Note: the PDK is modified. The flow below ran on IHP SG13G2 with a modified .lib file, in which the cells' delays, pin capacitances and power were randomly rescaled. The results are therefore not those of the original IHP SG13G2. The other PDK files (.lef, .gds, wire RC) are unchanged.

<file path="src/rtl/radix2_pair_buffer_if.sv">
// Sample stream bus for one radix-2 DIF pair-forming stage: live input
// samples in, (x1, x2, twiddle index) pairs out.
interface radix2_pair_buffer_if #(
    parameter int FLOAT_LEN = 32,
    parameter int ADDR_LEN  = 2
);
    logic [2*FLOAT_LEN-1:0] data_in;
    logic                   data_in_valid;
    logic [2*FLOAT_LEN-1:0] data_out1;
    logic [2*FLOAT_LEN-1:0] data_out2;
    logic                   data_out_valid;
    logic [ADDR_LEN-1:0]    tf_idx;
    logic                   block_last;
    logic                   overrun;

    // Upstream/consumer side: drives samples, observes pairs.
    modport master (
        output data_in, data_in_valid,
        input  data_out1, data_out2, data_out_valid, tf_idx, block_last, overrun
    );

    // Pair buffer side: consumes samples, produces pairs.
    modport slave (
        input  data_in, data_in_valid,
        output data_out1, data_out2, data_out_valid, tf_idx, block_last, overrun
    );
endinterface

</file>
<file path="src/rtl/radix2_pair_buffer.sv">
// Delay-line pair former for one radix-2 DIF butterfly stage.
// The first DEPTH valid samples of each 2*DEPTH block are stored; each of the
// next DEPTH valid samples is emitted together with its stored partner one
// clock later. A valid-sample counter alone sequences fill and pair phases,
// so gaps in data_in_valid of any length leave the pairing intact.
module radix2_pair_buffer #(
    parameter int FLOAT_LEN = 32,
    parameter int ADDR_LEN  = 2
) (
    input  logic                  clk,
    input  logic                  rst,
    radix2_pair_buffer_if.slave   bus
);
    localparam int DEPTH = 2 ** ADDR_LEN;
    localparam int WIDTH = 2 * FLOAT_LEN;

    // Phase of the current block, taken directly from the counter MSB.
    typedef enum logic {
        FILL = 1'b0,
        PAIR = 1'b1
    } state_t;

    logic [ADDR_LEN:0]   cnt_r;
    logic [WIDTH-1:0]    mem_r [DEPTH];
    logic [WIDTH-1:0]    data_out1_r;
    logic [WIDTH-1:0]    data_out2_r;
    logic                data_out_valid_r;
    logic [ADDR_LEN-1:0] tf_idx_r;
    logic                block_last_r;

    state_t              state_s;
    logic [ADDR_LEN-1:0] k_s;

    assign state_s = state_t'(cnt_r[ADDR_LEN]);
    assign k_s     = cnt_r[ADDR_LEN-1:0];

    // First-half samples go into the delay memory; storage is never cleared.
    always_ff @(posedge clk) begin
        if (rst && bus.data_in_valid && (state_s == FILL)) begin
            mem_r[k_s] <= bus.data_in;
        end
    end

    // Counter sequencing plus registered pair outputs; only PAIR-phase
    // samples touch the data outputs, so a fill write never disturbs them.
    always_ff @(posedge clk) begin
        if (!rst) begin
            cnt_r            <= {(ADDR_LEN+1){1'b0}};
            data_out1_r      <= {WIDTH{1'b0}};
            data_out2_r      <= {WIDTH{1'b0}};
            data_out_valid_r <= 1'b0;
            tf_idx_r         <= {ADDR_LEN{1'b0}};
            block_last_r     <= 1'b0;
        end else if (bus.data_in_valid) begin
            // Natural wrap of the ADDR_LEN+1 bit counter is the modulo 2*DEPTH.
            cnt_r <= cnt_r + {{ADDR_LEN{1'b0}}, 1'b1};
            case (state_s)
                FILL: begin
                    data_out_valid_r <= 1'b0;
                end
                PAIR: begin
                    data_out1_r      <= mem_r[k_s];
                    data_out2_r      <= bus.data_in;
                    tf_idx_r         <= k_s;
                    block_last_r     <= (k_s == {ADDR_LEN{1'b1}});
                    data_out_valid_r <= 1'b1;
                end
                default: begin
                    data_out_valid_r <= 1'b0;
                end
            endcase
        end else begin
            data_out_valid_r <= 1'b0;
        end
    end

    assign bus.data_out1      = data_out1_r;
    assign bus.data_out2      = data_out2_r;
    assign bus.data_out_valid = data_out_valid_r;
    assign bus.tf_idx         = tf_idx_r;
    assign bus.block_last     = block_last_r;
    // Reserved for a future ready/backpressure port.
    assign bus.overrun        = 1'b0;
endmodule
</file>
<file path="src/flat_wrapper.sv">
// flat-port wrapper written by rule: the top's interface ports become plain ports
module radix2_pair_buffer_flat 
#(
    parameter int FLOAT_LEN = 32,
    parameter int ADDR_LEN  = 2
)
  (clk, rst, bus_data_in, bus_data_in_valid, bus_data_out1, bus_data_out2, bus_data_out_valid, bus_tf_idx, bus_block_last, bus_overrun);
  radix2_pair_buffer_if #(.FLOAT_LEN(FLOAT_LEN), .ADDR_LEN(ADDR_LEN)) bus_i ();
  input  logic clk;
  input  logic rst;
  input wire logic [$bits(bus_i.data_in)-1:0] bus_data_in;
  input wire logic [$bits(bus_i.data_in_valid)-1:0] bus_data_in_valid;
  output wire logic [$bits(bus_i.data_out1)-1:0] bus_data_out1;
  output wire logic [$bits(bus_i.data_out2)-1:0] bus_data_out2;
  output wire logic [$bits(bus_i.data_out_valid)-1:0] bus_data_out_valid;
  output wire logic [$bits(bus_i.tf_idx)-1:0] bus_tf_idx;
  output wire logic [$bits(bus_i.block_last)-1:0] bus_block_last;
  output wire logic [$bits(bus_i.overrun)-1:0] bus_overrun;
  assign bus_i.data_in = bus_data_in;
  assign bus_i.data_in_valid = bus_data_in_valid;
  assign bus_data_out1 = bus_i.data_out1;
  assign bus_data_out2 = bus_i.data_out2;
  assign bus_data_out_valid = bus_i.data_out_valid;
  assign bus_tf_idx = bus_i.tf_idx;
  assign bus_block_last = bus_i.block_last;
  assign bus_overrun = bus_i.overrun;
  radix2_pair_buffer #(.FLOAT_LEN(FLOAT_LEN), .ADDR_LEN(ADDR_LEN)) u_core (.clk(clk), .rst(rst), .bus(bus_i));
endmodule
</file>
<file path="config.mk">
export PLATFORM = ihp-sg13g2
export DESIGN_NAME = radix2_pair_buffer_flat
export DESIGN_NICKNAME = d
export VERILOG_FILES = /design/src/rtl/radix2_pair_buffer_if.sv /design/src/rtl/radix2_pair_buffer.sv /design/src/flat_wrapper.sv
export SDC_FILE = /design/constraint.sdc
export NUM_CORES = 1
export LEC_CHECK = 0
export BUFFER_PORTS_ARGS = -buffer_cell sg13g2_buf_2
export CAP_MARGIN = 25
export CORE_ASPECT_RATIO = 1.2
export CORE_UTILIZATION = 55
export CTS_CLUSTER_SIZE = 6
export DETAILED_ROUTE_END_ITERATION = 6
export HOLD_SLACK_MARGIN = 0.05
export LIB_FILES = /design/modified/sg13g2_stdcell_typ_1p20V_25C.lib
export PLACE_DENSITY = 0.81
export SETUP_SLACK_MARGIN = 0.15
export SYNTH_ARGS = -nofsm -noshare
export SYNTH_HDL_FRONTEND = slang
export SYNTH_SLANG_ARGS = --single-unit
</file>
<file path="constraint.sdc">
create_clock -name clk -period 1.6 [get_ports clk]
set_clock_uncertainty 0.05 [all_clocks]
set_input_delay 0.08 -clock clk [delete_from_list [all_inputs] [get_ports clk]]
set_output_delay 0.08 -clock clk [all_outputs]
set_load 0.005 [all_outputs]
</file>
<file path="ihp-sg13g2_excerpts/config.mk">
# From ihp-sg13g2/config.mk (excerpt)
# A value set with ?= is a default, which the design's own settings replace.
export DONT_USE_CELLS += \
sg13g2_lgcp_1 \
sg13g2_sighold \
sg13g2_slgcp_1 \
sg13g2_dfrbp_2
export IO_PLACER_V ?= Metal2
export IO_PLACER_H ?= Metal3
export CORE_MARGIN ?= 17.5
export PLACE_DENSITY ?= 0.65
export MIN_ROUTING_LAYER    ?= Metal2
export MAX_ROUTING_LAYER    ?= Metal5
</file>
<file path="ihp-sg13g2_excerpts/tech.lef">
# From ihp-sg13g2/lef/sg13g2_tech.lef (excerpt)
LAYER Metal1
  TYPE ROUTING ;
  DIRECTION HORIZONTAL ;
  PITCH 0.42 ;
  WIDTH 0.16 ;
END Metal1
LAYER Metal2
  TYPE ROUTING ;
  DIRECTION VERTICAL ;
  PITCH 0.48 ;
  WIDTH 0.20 ;
END Metal2
LAYER Metal3
  TYPE ROUTING ;
  DIRECTION HORIZONTAL ;
  PITCH 0.42 ;
  WIDTH 0.20 ;
END Metal3
LAYER Metal4
  TYPE ROUTING ;
  DIRECTION VERTICAL ;
  PITCH 0.48 ;
  WIDTH 0.20 ;
END Metal4
LAYER Metal5
  TYPE ROUTING ;
  DIRECTION HORIZONTAL ;
  PITCH 0.42 ;
  WIDTH 0.20 ;
END Metal5
# From ihp-sg13g2/lef/sg13g2_stdcell.lef (excerpt)
SITE CoreSite
  CLASS CORE ;
  SIZE 0.48 BY 3.78 ;
END CoreSite
</file>
<file path="ihp-sg13g2_excerpts/setRC.tcl">
# From ihp-sg13g2/setRC.tcl (excerpt)
# Resistance in kohm and capacitance in pF, per um of wire. Final timing uses extracted values instead.
set_layer_rc -layer Metal2 -resistance 2.53519E-03 -capacitance 1.69121E-04
set_layer_rc -layer Metal3 -resistance 1.54329E-03 -capacitance 1.82832E-04
set_layer_rc -layer Metal4 -resistance 6.31424E-04 -capacitance 1.66454E-04
set_layer_rc -layer Metal5 -resistance 6.84051E-04 -capacitance 8.57431E-05
set_wire_rc -signal -resistance 2.07259E-03 -capacitance 1.73072E-04
set_wire_rc -clock -resistance 2.48603E-03 -capacitance 1.44812E-04
</file>
<file path="ihp-sg13g2_excerpts/modified/cells.lib">
/* modified .lib (not the original values) */
/* An excerpt, not the whole library; the values are the modified ones that the flow read. Cells:
   for some kinds of gate, the type with the most instances after synthesis of the first run. Some
   cells of the worst setup path after layout of the first run are included. Delay tables are given
   for some arcs of that path, cut to the rows and columns near its slews and loads. Where several
   tables fit an arc's edges, the slowest sets its delay; tables that set no delay on this path are
   left out. The other tables are samples, cut to their first index points. Everything else is left
   out. */
/* /design/modified/sg13g2_stdcell_typ_1p20V_25C.lib (modified) */
library (sg13g2_stdcell_typ_1p20V_25C) {
  delay_model : table_lookup;
  capacitive_load_unit (1,pf);
  leakage_power_unit : "1pW";
  time_unit : "1ns";
  voltage_unit : "1V";
  nom_voltage : 1.2;
  power_lut_template (POWER_7x7ds1) {
    variable_1 : input_transition_time;
    variable_2 : total_output_net_capacitance;
  }
  lu_table_template (TIMING_DELAY_7x7ds1) {
    variable_1 : input_net_transition;
    variable_2 : total_output_net_capacitance;
  }
  power_lut_template (passive_POWER_7x1ds1) {
    variable_1 : input_transition_time;
  }
  cell (sg13g2_a21oi_1) {
    area : 9.072;
    cell_leakage_power : 200.335;
    pin (Y) {
      direction : "output";
      function : "!((A1*A2)+B1)";
      max_capacitance : 0.3;
      timing () {
        related_pin : "A1";
        timing_sense : negative_unate;
        timing_type : combinational;
        cell_rise (TIMING_DELAY_7x7ds1) {
          index_1 ("0.0186, 0.0966");
          index_2 ("0.001, 0.0234");
          values ( \
            "0.0581686, 0.221592", \
            "0.0900833, 0.261841" \
          );
        }
      }
    }
    pin (A1) {
      direction : "input";
      capacitance : 0.00265225;
    }
    pin (A2) {
      direction : "input";
      capacitance : 0.00268355;
    }
    pin (B1) {
      direction : "input";
      capacitance : 0.0025329;
    }
  }
  cell (sg13g2_and2_1) {
    area : 9.072;
    cell_leakage_power : 165.132;
    pin (X) {
      direction : "output";
      function : "(A*B)";
      max_capacitance : 0.3;
      timing () {
        related_pin : "A";
        timing_sense : positive_unate;
        timing_type : combinational;
        cell_rise (TIMING_DELAY_7x7ds1) {
          index_1 ("0.0186, 0.0966");
          index_2 ("0.001, 0.0234, 0.039");
          values ( \
            "0.106076, 0.216131, 0.286056", \
            "0.15758, 0.269192, 0.338995" \
          );
        }
      }
    }
    pin (A) {
      direction : "input";
      capacitance : 0.00289852;
    }
    pin (B) {
      direction : "input";
      capacitance : 0.00289118;
    }
  }
  cell (sg13g2_buf_1) {
    area : 7.2576;
    pin (X) {
      direction : "output";
      function : "A";
      max_capacitance : 0.3;
      timing () {
        related_pin : "A";
        timing_sense : positive_unate;
        timing_type : combinational;
        cell_rise (TIMING_DELAY_7x7ds1) {
          index_1 ("0.0966, 0.174");
          index_2 ("0.001, 0.0234, 0.039");
          values ( \
            "0.106207, 0.191012, 0.24688", \
            "0.132849, 0.218597, 0.274359" \
          );
        }
      }
    }
    pin (A) {
      direction : "input";
      capacitance : 0.00269343;
    }
  }
  cell (sg13g2_buf_8) {
    area : 23.5872;
    cell_leakage_power : 741.178;
    pin (X) {
      direction : "output";
      function : "A";
      max_capacitance : 2.4;
      timing () {
        related_pin : "A";
        timing_sense : positive_unate;
        timing_type : combinational;
        cell_rise (TIMING_DELAY_7x7ds1) {
          index_1 ("0.0186, 0.0966, 0.174, 0.3294");
          index_2 ("0.001, 0.1872");
          values ( \
            "0.0715141, 0.16475", \
            "0.119908, 0.21465", \
            "0.151393, 0.248648", \
            "0.19692, 0.299887" \
          );
        }
      }
    }
    pin (A) {
      direction : "input";
      capacitance : 0.0101933;
    }
  }
  cell (sg13g2_dfrbpq_1) {
    area : 48.9888;
    cell_leakage_power : 893.403;
    pin (Q) {
      direction : "output";
      function : "IQ";
      max_capacitance : 0.3;
    }
    pin (CLK) {
      direction : "input";
      capacitance : 0.00274198;
      internal_power () {
        rise_power (passive_POWER_7x1ds1) {
          index_1 ("0.0186, 0.0966");
          values ( \
            "0.0141399, 0.0136454" \
          );
        }
      }
    }
    pin (D) {
      direction : "input";
      capacitance : 0.00140542;
    }
    pin (RESET_B) {
      direction : "input";
      capacitance : 0.00503579;
    }
    ff (IQ,IQN) {
      clear : "RESET_B'";
      clocked_on : "CLK";
      next_state : "D";
    }
  }
  cell (sg13g2_dfrbpq_2) {
    area : 50.8032;
    pin (Q) {
      direction : "output";
      function : "IQ";
      max_capacitance : 0.6;
      timing () {
        related_pin : "CLK";
        timing_sense : non_unate;
        timing_type : rising_edge;
        cell_fall (TIMING_DELAY_7x7ds1) {
          index_1 ("0.0186, 0.0966");
          index_2 ("0.001, 0.0468, 0.078");
          values ( \
            "0.271877, 0.373545, 0.430692", \
            "0.333128, 0.434679, 0.491887" \
          );
        }
      }
    }
    pin (CLK) {
      direction : "input";
      capacitance : 0.00275127;
    }
    pin (D) {
      direction : "input";
      capacitance : 0.00140905;
    }
    pin (RESET_B) {
      direction : "input";
      capacitance : 0.00507941;
    }
    ff (IQ,IQN) {
      clear : "RESET_B'";
      clocked_on : "CLK";
      next_state : "D";
    }
  }
  cell (sg13g2_inv_1) {
    area : 5.4432;
    cell_leakage_power : 85.6844;
    pin (Y) {
      direction : "output";
      function : "!(A)";
      max_capacitance : 0.3;
      timing () {
        related_pin : "A";
        timing_sense : negative_unate;
        timing_type : combinational;
        cell_rise (TIMING_DELAY_7x7ds1) {
          index_1 ("0.0186, 0.0966");
          index_2 ("0.001, 0.0234");
          values ( \
            "0.0203591, 0.0840479", \
            "0.0394351, 0.126105" \
          );
        }
      }
    }
    pin (A) {
      direction : "input";
      capacitance : 0.00266673;
    }
  }
  cell (sg13g2_mux2_1) {
    area : 18.144;
    cell_leakage_power : 468.044;
    pin (X) {
      direction : "output";
      function : "(!S*A0)+(S*A1)";
      max_capacitance : 0.3;
      timing () {
        related_pin : "S";
        timing_sense : negative_unate;
        timing_type : combinational;
        when : "(A0 * !A1)";
        cell_fall (TIMING_DELAY_7x7ds1) {
          index_1 ("0.0966, 0.174, 0.3294");
          index_2 ("0.001, 0.0234, 0.039");
          values ( \
            "0.199511, 0.276077, 0.318125", \
            "0.224189, 0.300617, 0.342839", \
            "0.259587, 0.336125, 0.378231" \
          );
        }
      }
      internal_power () {
        related_pin : "S";
        rise_power (POWER_7x7ds1) {
          index_1 ("0.0186, 0.0966, 0.174");
          index_2 ("0.001, 0.0234");
          values ( \
            "0.00925831, 0.00964652", \
            "0.00916514, 0.00953366", \
            "0.00913331, 0.00942962" \
          );
        }
      }
    }
    pin (A0) {
      direction : "input";
      capacitance : 0.00300299;
    }
    pin (A1) {
      direction : "input";
      capacitance : 0.00311538;
    }
    pin (S) {
      direction : "input";
      capacitance : 0.00545433;
    }
  }
  cell (sg13g2_nand2_1) {
    area : 7.2576;
    cell_leakage_power : 120.243;
    pin (Y) {
      direction : "output";
      function : "!(A*B)";
      max_capacitance : 0.3;
      internal_power () {
        related_pin : "B";
        rise_power (POWER_7x7ds1) {
          index_1 ("0.0186, 0.0966");
          index_2 ("0.001, 0.0234, 0.039");
          values ( \
            "0.00189897, 0.0020426, 0.00201857", \
            "0.00175046, 0.00191008, 0.00191514" \
          );
        }
      }
    }
    pin (A) {
      direction : "input";
      capacitance : 0.0032611;
    }
    pin (B) {
      direction : "input";
      capacitance : 0.00336528;
    }
  }
  cell (sg13g2_nand3b_1) {
    area : 12.7008;
    pin (Y) {
      direction : "output";
      function : "!(!A_N*B*C)";
      max_capacitance : 0.3;
      timing () {
        related_pin : "A_N";
        timing_sense : positive_unate;
        timing_type : combinational;
        cell_fall (TIMING_DELAY_7x7ds1) {
          index_1 ("0.0186, 0.0966");
          index_2 ("0.001, 0.0234");
          values ( \
            "0.0883318, 0.248306", \
            "0.124942, 0.284939" \
          );
        }
      }
    }
    pin (A_N) {
      direction : "input";
      capacitance : 0.00251149;
    }
    pin (B) {
      direction : "input";
      capacitance : 0.00335959;
    }
    pin (C) {
      direction : "input";
      capacitance : 0.00337852;
    }
  }
  cell (sg13g2_nor2_1) {
    area : 7.2576;
    cell_leakage_power : 122.727;
    pin (Y) {
      direction : "output";
      function : "!(A+B)";
      max_capacitance : 0.3;
    }
    pin (A) {
      direction : "input";
      capacitance : 0.00279743;
    }
    pin (B) {
      direction : "input";
      capacitance : 0.00268554;
    }
  }
  cell (sg13g2_nor3_2) {
    area : 16.3296;
    pin (Y) {
      direction : "output";
      function : "!(A+B+C)";
      max_capacitance : 0.6;
      timing () {
        related_pin : "A";
        timing_sense : negative_unate;
        timing_type : combinational;
        cell_rise (TIMING_DELAY_7x7ds1) {
          index_1 ("0.0966, 0.174");
          index_2 ("0.001, 0.0468, 0.078");
          values ( \
            "0.0825546, 0.262628, 0.382525", \
            "0.0955042, 0.281539, 0.401471" \
          );
        }
      }
    }
    pin (A) {
      direction : "input";
      capacitance : 0.00529891;
    }
    pin (B) {
      direction : "input";
      capacitance : 0.00529166;
    }
    pin (C) {
      direction : "input";
      capacitance : 0.0051261;
    }
  }
  cell (sg13g2_tiehi) {
    area : 7.2576;
    cell_leakage_power : 85.3572;
    pin (L_HI) {
      direction : "output";
      function : "1";
    }
  }
  cell (sg13g2_xor2_1) {
    area : 14.5152;
    cell_leakage_power : 225.477;
    pin (X) {
      direction : "output";
      function : "(A^B)";
      max_capacitance : 0.3;
      timing () {
        related_pin : "A";
        timing_sense : non_unate;
        timing_type : combinational;
        cell_rise (TIMING_DELAY_7x7ds1) {
          index_1 ("0.0186, 0.0966, 0.174");
          index_2 ("0.001, 0.0234");
          values ( \
            "0.0845657, 0.27456", \
            "0.125769, 0.322224", \
            "0.150984, 0.362347" \
          );
        }
      }
    }
    pin (A) {
      direction : "input";
      capacitance : 0.00511329;
    }
    pin (B) {
      direction : "input";
      capacitance : 0.00457069;
    }
  }
}
</file>
The following results are with the modified .lib, not the original.
== Cells and area after synthesis of the first run, for the excerpt's cell types ==
Cells by type
  dfrbpq_1: number 391, area 19154.6 µm²
  nand2_1: number 263, area 1908.7 µm²
  mux2_1: number 256, area 4644.9 µm²
  a21oi_1: number 131, area 1188.4 µm²
  buf_8: number 35, area 825.6 µm²
  buf_1: number 22, area 159.7 µm²
  nor2_1: number 5, area 36.3 µm²
  nor3_2: number 2, area 32.7 µm²
  xor2_1: number 2, area 29.0 µm²
  nand3b_1: number 1, area 12.7 µm²
  and2_1: number 1, area 9.1 µm²
  tiehi: number 1, area 7.3 µm²
  inv_1: number 1, area 5.4 µm²
  other types (9): number 105, area 3180.6 µm²
  total: number 1216, area 31195.0 µm²

== Worst setup path after layout of the first run, arc by arc ==
Extracted parasitics: loads include the wires, and delays are computed at the effective capacitance, not at the whole load.
Start of the path
  kind: register -> register
  clock arrival at the launching flip-flop: 0.5752 ns
Arc by arc
  dfrbpq_2: arc CLK->Q, transitions rise->fall, input wire delay 0.0000 ns, input transition 0.0292 ns, load capacitance 0.0194 pF, cell delay 0.3210 ns
  nand3b_1: arc A_N->Y, transitions fall->fall, input wire delay 0.0002 ns, input transition 0.0690 ns, load capacitance 0.0145 pF, cell delay 0.2085 ns
  nor3_2: arc A->Y, transitions fall->rise, input wire delay 0.0001 ns, input transition 0.1675 ns, load capacitance 0.0259 pF, cell delay 0.1950 ns
  buf_8: arc A->X, transitions rise->rise, input wire delay 0.0003 ns, input transition 0.1698 ns, load capacitance 0.1314 pF, cell delay 0.2146 ns
  buf_1: arc A->X, transitions rise->rise, input wire delay 0.0031 ns, input transition 0.1035 ns, load capacitance 0.0164 pF, cell delay 0.1668 ns
  mux2_1: arc S->X, transitions rise->fall, input wire delay 0.0001 ns, input transition 0.0968 ns, load capacitance 0.0075 pF, cell delay 0.2217 ns
End of the path
  arrival time: 1.9067 ns
  required time: 1.9412 ns
  slack: 0.0345 ns

The following results are with the modified .lib, not the original.
==> results of run 1 <==
[layout make-up]
cell class / count / area (um^2)
clock buffer: 98 / 4390
clock inverter: 4 / 27.2
multi-input combinational: 731 / 10700
sequential: 391 / 19200
inverter: 1 / 5.44
timing repair buffer: 450 / 6900
tie: 392 / 2840
fill: 1780 / 11800
[synth_stat cells]
| cell type | instances |
|---|---|
| a21oi_1 | 131 |
| and2_1 | 1 |
| buf_1 | 22 |
| buf_16 | 9 |
| buf_2 | 18 |
| buf_4 | 7 |
| buf_8 | 35 |
| dfrbpq_1 | 391 |
| inv_1 | 1 |
| mux2_1 | 256 |
| mux4_1 | 64 |
| nand2_1 | 263 |
| nand2b_1 | 1 |
| nand3_1 | 3 |
| nand3b_1 | 1 |
| nor2_1 | 5 |
| nor2_2 | 1 |
| nor3_2 | 2 |
| tiehi | 1 |
| tielo | 1 |
| xnor2_1 | 1 |
| xor2_1 | 2 |
[layer usage]
layer	vias to the layer above	routed length [um]	part of all wire	global-route usage
Metal1	5969	-	-	-
Metal2	5696	39200	0.59	0.295
Metal3	339	24800	0.37	0.147
Metal4	5	2450	0.037	0.00317
Metal5	-	39	0.00059	0
[state kept, by name (all words and copies together) (netlist names)]
signal	cells
u_core.bus.tf_idx	2
u_core.bus.data_out1	64
u_core.bus.block_last	1
u_core.bus.data_out2	64
u_core.mem_r	256
u_core.bus.data_out_valid	1
u_core.cnt_r	3
[repair_timing]
item	4_1_cts	5_1_grt
gates cloned	0	0
resized for setup	74	170
pin swaps	6	14
setup buffers	9	14
endpoints found under the setup margin	337	344
endpoints found under the hold margin	332	0
hold buffers	66	0
[where the power goes]
part           total [mW]  switching, mW  internal [mW]
clock network        15.2           3.84           11.4
registers            20.9          0.803           20.1
logic                2.98           1.02           1.97
total                39.1           5.66           33.5
[worst max-delay path, cell delays in order, from the launching register on]
cell	delay, ns
dfrbpq_2	0.32
nand3b_1	0.21
nor3_2	0.19
buf_8	0.21
buf_1	0.17
mux2_1	0.22
[worst max path at each step]
stage                               start                  endpoint  slack, ns  cells past startpoint
after CTS                 u_core.cnt_r[0]   u_core.bus.data_out1[1]       0.09                      6
after detailed placement  u_core.cnt_r[1]  u_core.bus.data_out1[45]      0.007                      6
after global placement    u_core.cnt_r[1]       u_core.mem_r[0][59]       0.05                      5
after global routing      u_core.cnt_r[0]  u_core.bus.data_out1[51]      0.008                      6
final                     u_core.cnt_r[0]        u_core.mem_r[0][3]       0.03                      5
after floorplan           u_core.cnt_r[0]       u_core.mem_r[0][10]       0.13                      6
[stage by stage]
| stage | hold WS [ns] | power [mW] | setup slack, ns | cell area (um^2) |
|---|---|---|---|---|
| after global placement | 0.311 | 23.3 | 0.0546 | 36300 |
| after floorplan | 0.179 | 22.8 | 0.129 | 34000 |
| final | 0.226 | 39.1 | 0.0345 | 44000 |
| after CTS | 0.160 | 38.8 | 0.0950 | 42400 |
| after global routing | 0.184 | 39.9 | 0.00802 | 44000 |
| after detailed placement | 0.315 | 23.5 | 0.00667 | 36300 |
[logic make-up after synthesis]
kind of cell / count (synthesis) / synth area share
compound gates: 131 / 0.0381
xor+xnor: 3 / 0.00140
buf+inv: 92 / 0.0533
flops: 391 / 0.614
mux: 320 / 0.227
other cells: 2 / 0.000465
simple gates: 277 / 0.0656
==> impl_metrics.toml, run 1 <==
[finish]
layout_common_cells = "tiehi (391), dfrbpq_1 (388), mux2_1 (256)"
drive_gt1_frac = 0.242
final_common_cell = "tiehi"
final_cells = 2067
antennaDiodeCount = 0
fin_nets = 2117
utilization = 0.789
synthToLayoutAreaGrowth_pct = 41.0

[hold_path]
hold-path-endpoint = "u_core.bus.data_out2[27]"
hold_class = "input pin to flop"
min_path_cells = 4
hold_start = "bus_data_in[27]"

[routing]
dr.pass1.iters = 5
drc = 0
wl_mm = 66.5
drt_iter0_drc = 751
wire_per_inst_um = 32.2
vias = 12009
post_drt_via_cell_ratio = 5.81
antenna_left = 0

[outcome]
status = "finished with violations"
violations = "fanout limit"

[sta]
worstMarginPinSlew_ns = 0.280
drv_fanout = 1
drv_slew = 0
max_freq_mhz = 639
setup_violations = 0
setup_tns_ns = 0
fin_crit_sh = 0.978
hold_viol_final = 0
fin_crit_ns = 1.57
rsz0062_at_grt = "true"
slew_headroom = 0.888

[synthesis]
netlist_area_um2 = 31200
yosys-top-cells-area = "dfrbpq_1 (61%), mux2_1 (15%), mux4_1 (7.8%)"
ys_ff_latch = 391
netlist.area_leader.share = 0.614
ys_types = 22
syn_inst = 1216
yosysWarnings = 1
synth_top_area_cell = "dfrbpq_1"
syn_avg_cell_area_um2 = 25.7
synth_seq_area_share = 0.614

[placement]
hpwl_mm = 41.9
routabilityCongestion = 0.520
io_buffers = 198
dp_cells = 1876

[global_route]
grt-ovfl-total = 0
antenna_found_initial = 0
grt_first_pass_wirelength_mm = 93.9
grtUsageTotal = 0.107
grt_max_degree = 17
grt_pass1_vias = 12380

[setup_path]
critPathLaunchType = "flop"
reg2reg_depth = 5
crit_arrival_ns = 1.91
regToRegSetupSlack_ns = 0.03
cp-end-kind = "flop"
timing.rr.end = "u_core.mem_r[0][3]"
cp_max_fo = 8
critical_path_class = "flop to flop"
timing.rr.start = "u_core.cnt_r[0]"
required_ns = 1.94

[floorplan]
die_h_um = 296
core_um2 = 55800
start_util = 0.559
tap-cell-count = 0
fp.dieW_um = 252
num_rows = 68
dieArea_um2 = 74700
pin_count = 200

[cts]
ctsHtreeMaxLevel = 4
tritoncts = "built"
numCtsBuffers = 83
cts-root-buf = "buf_8"
cts_sinks = 391
clkTransAtPathRegs_ns = 0.03
clk_latency_ns = 0.59
cts_buffer_depth = 3

[job]
maxCapViolations = 0

[pwr]
power_density_nw_per_um2 = 890
peakVddDrop_mv = 10.7
p_leak_nw = 1770
(Power assumes the default switching activity.)
==> run 2: changes to the inputs <==
--- a/config.mk
+++ b/config.mk
@@ -14,6 +14,7 @@
 export HOLD_SLACK_MARGIN = 0.05
 export LIB_FILES = /design/modified/sg13g2_stdcell_typ_1p20V_25C.lib
 export PLACE_DENSITY = 0.81
+export REMOVE_ABC_BUFFERS = 1
 export SETUP_SLACK_MARGIN = 0.15
 export SYNTH_ARGS = -nofsm -noshare
 export SYNTH_HDL_FRONTEND = slang
==> constraint.sdc (replaced) <==
create_clock -name clk -period 1.6 [get_ports clk]
set_clock_uncertainty 0.05 [all_clocks]
set_input_delay 0.08 -clock clk [delete_from_list [all_inputs] [get_ports clk]]
set_output_delay 0.08 -clock clk [all_outputs]
set_load 0.01 [all_outputs]
The following results are with the modified .lib, not the original.
==> run 2 against run 1 <==
- the flow still finishes with violations (fanout limit)
- hold slack lost 0.090 ns
- maximum frequency decreased by 0.37%
- via count fell by 1.7%
- critical path depth rose by 1
- setup slack lost 0.0059 ns
- combinational power rose by 5%
- first-iteration DRC count down 22%
- register-to-register slack is essentially flat
- cell area up 1.6%
- sequential cell count did not move
- sequential share of layout area down 0.69 points
==> impl_metrics.toml, run 2 (synthesis gave the netlist of run 1 again) <==
[outcome]
status = "finished with violations"
violations = "fanout limit"

[global_route]
use_metal4 = 0.00242
grt_first_pass_wirelength_mm = 94.7
grt_max_degree = 17
antenna_found_initial = 0
metal3_usage = 0.151
grtUsageTotal = 0.108
grtUsagemetal2 = 0.293
grt_pass1_vias = 12600
top_usage_layer = "Metal2"
grt-ovfl-total = 0

[floorplan]
core_um2 = 55800
dieArea_um2 = 74700
fp.dieW_um = 252
num_rows = 68
start_util = 0.559
pin_count = 200
tap-cell-count = 0
die_h_um = 296

[cts]
ctsHtreeMaxLevel = 4
tritoncts = "built"
clk_latency_ns = 0.58
numCtsBuffers = 83
cts_buffer_depth = 3
cts_sinks = 391
clkTransAtPathRegs_ns = 0.03
cts-root-buf = "buf_8"

[job]
maxCapViolations = 0

[routing]
vias = 11804
antenna_left = 0
wl_mm = 64.5
drt_iter0_drc = 583
wire_per_inst_um = 31.1
dr.pass1.iters = 5
post_drt_via_cell_ratio = 5.70
drc = 0

[pwr]
p_leak_nw = 1710
power_density_nw_per_um2 = 877
peakVddDrop_mv = 23.8

[placement]
io_buffers = 198
post-place-ws_ns = -0.116
routabilityCongestion = 0.505
hpwl_mm = 41.3
dp_cells = 1869

[hold_path]
hold_class = "input pin to flop"

[finish]
fin_nets = 2123
final_common_cell = "tiehi"
antennaDiodeCount = 0
drive_gt1_frac = 0.258
fill_cells = 1773
largest_register = "u_core.mem_r"
largest_reg_flops = 256
synthToLayoutAreaGrowth_pct = 43.3
layout_common_cells = "tiehi (391), dfrbpq_1 (388), mux2_1 (256)"
final_cells = 2070

[sta]
fin_crit_sh = 0.982
fin_ws_ns = 0.0286
fin_crit_ns = 1.57
rsz0062_at_grt = "true"
drv_slew = 0
setup_violations = 0
worstMarginPinSlew_ns = 0.315
drv_fanout = 1
slew_headroom = 0.875
hold_viol_final = 0
max_freq_mhz = 636

[setup_path]
crit_arrival_ns = 1.89
critPathLaunchType = "flop"
critical_path_class = "flop to flop"
cp_max_fo = 8
cp-end-kind = "flop"
required_ns = 1.92
## run 2: changes by cell type in the layout (fill, tap and decap cells not counted), sizes merged
cell | previous run | this run
dlygate4sd3 | 66 | 67
buf | 482 | 487
inv | 5 | 2
## run 2: stage by stage
| stage | setup TNS, ns | power (mW) | hold WS [ns] | utilization | instance area [um^2] |
|---|---|---|---|---|---|
| final | 0 | 39.2 | 0.136 | 0.802 | 44700 |
| after global routing | -1.82 | 40.0 | 0.0681 | 0.802 | 44700 |
| after CTS | 0 | 38.9 | 0.0548 | 0.772 | 43100 |
| after detailed placement | -0.813 | 23.6 | 0.318 | 0.654 | 36500 |
| after global placement | 0 | 23.4 | 0.312 | 0.654 | 36500 |
| after floorplan | -1291.45 | 23.0 | 0.179 | - | 32400 |
## run 2: layer usage
layer | wire length (um) | part of all wire
Metal2 | 38200 | 0.59
Metal3 | 24800 | 0.39
Metal5 | 0 | 0
Metal4 | 1440 | 0.022
## run 2: area by class of cell
cell class / instances / area [um^2] / share of cell area
Inverter: 1 / 5.44 / 0.000122
Clock inverter: 1 / 10.9 / 0.000244
Timing Repair Buffer: 456 / 7540 / 0.169
Clock buffer: 98 / 4390 / 0.0981
Tie cell: 392 / 2840 / 0.0636
Sequential cell: 391 / 19200 / 0.429
Multi-Input combinational cell: 731 / 10700 / 0.240
## run 2: path summary, 6_finish.rpt
| path | to | slack, ns | from | depth (start not counted) |
|---|---|---|---|---|
| worst min register to register | u_core.bus.data_out2[5] | 0.41 | u_core.bus.data_out2[5] | 2 |
| worst max-delay path | u_core.mem_r[3][50] | 0.03 | u_core.cnt_r[0] | 6 |
| worst max register to register | u_core.mem_r[3][50] | 0.03 | u_core.cnt_r[0] | 6 |
| worst min-delay path | u_core.mem_r[0][3] | 0.14 | bus_data_in_valid | 6 |
## run 2: report_power, final
group / switching, mW / internal [mW]
logic: 1.04 / 2.08
clock network: 3.80 / 11.4
registers: 0.777 / 20.1
total: 5.62 / 33.6
## run 2: worst max-delay path, cell delays in order (launching register included)
cell and delay, ns:
dfrbpq_2 0.34, nand3_1 0.19, buf_1 0.15, nor2_2 0.12, buf_8 0.19, buf_16 0.13
mux2_1 0.18
## run 2: what timing repair did
item                                   CTS  global route
gates resized for setup                 80           163
pin swaps                                2            33
hold buffers                            66             1
setup endpoints to repair              341           345
setup buffers                           23            12
endpoints found under the hold margin  331             1
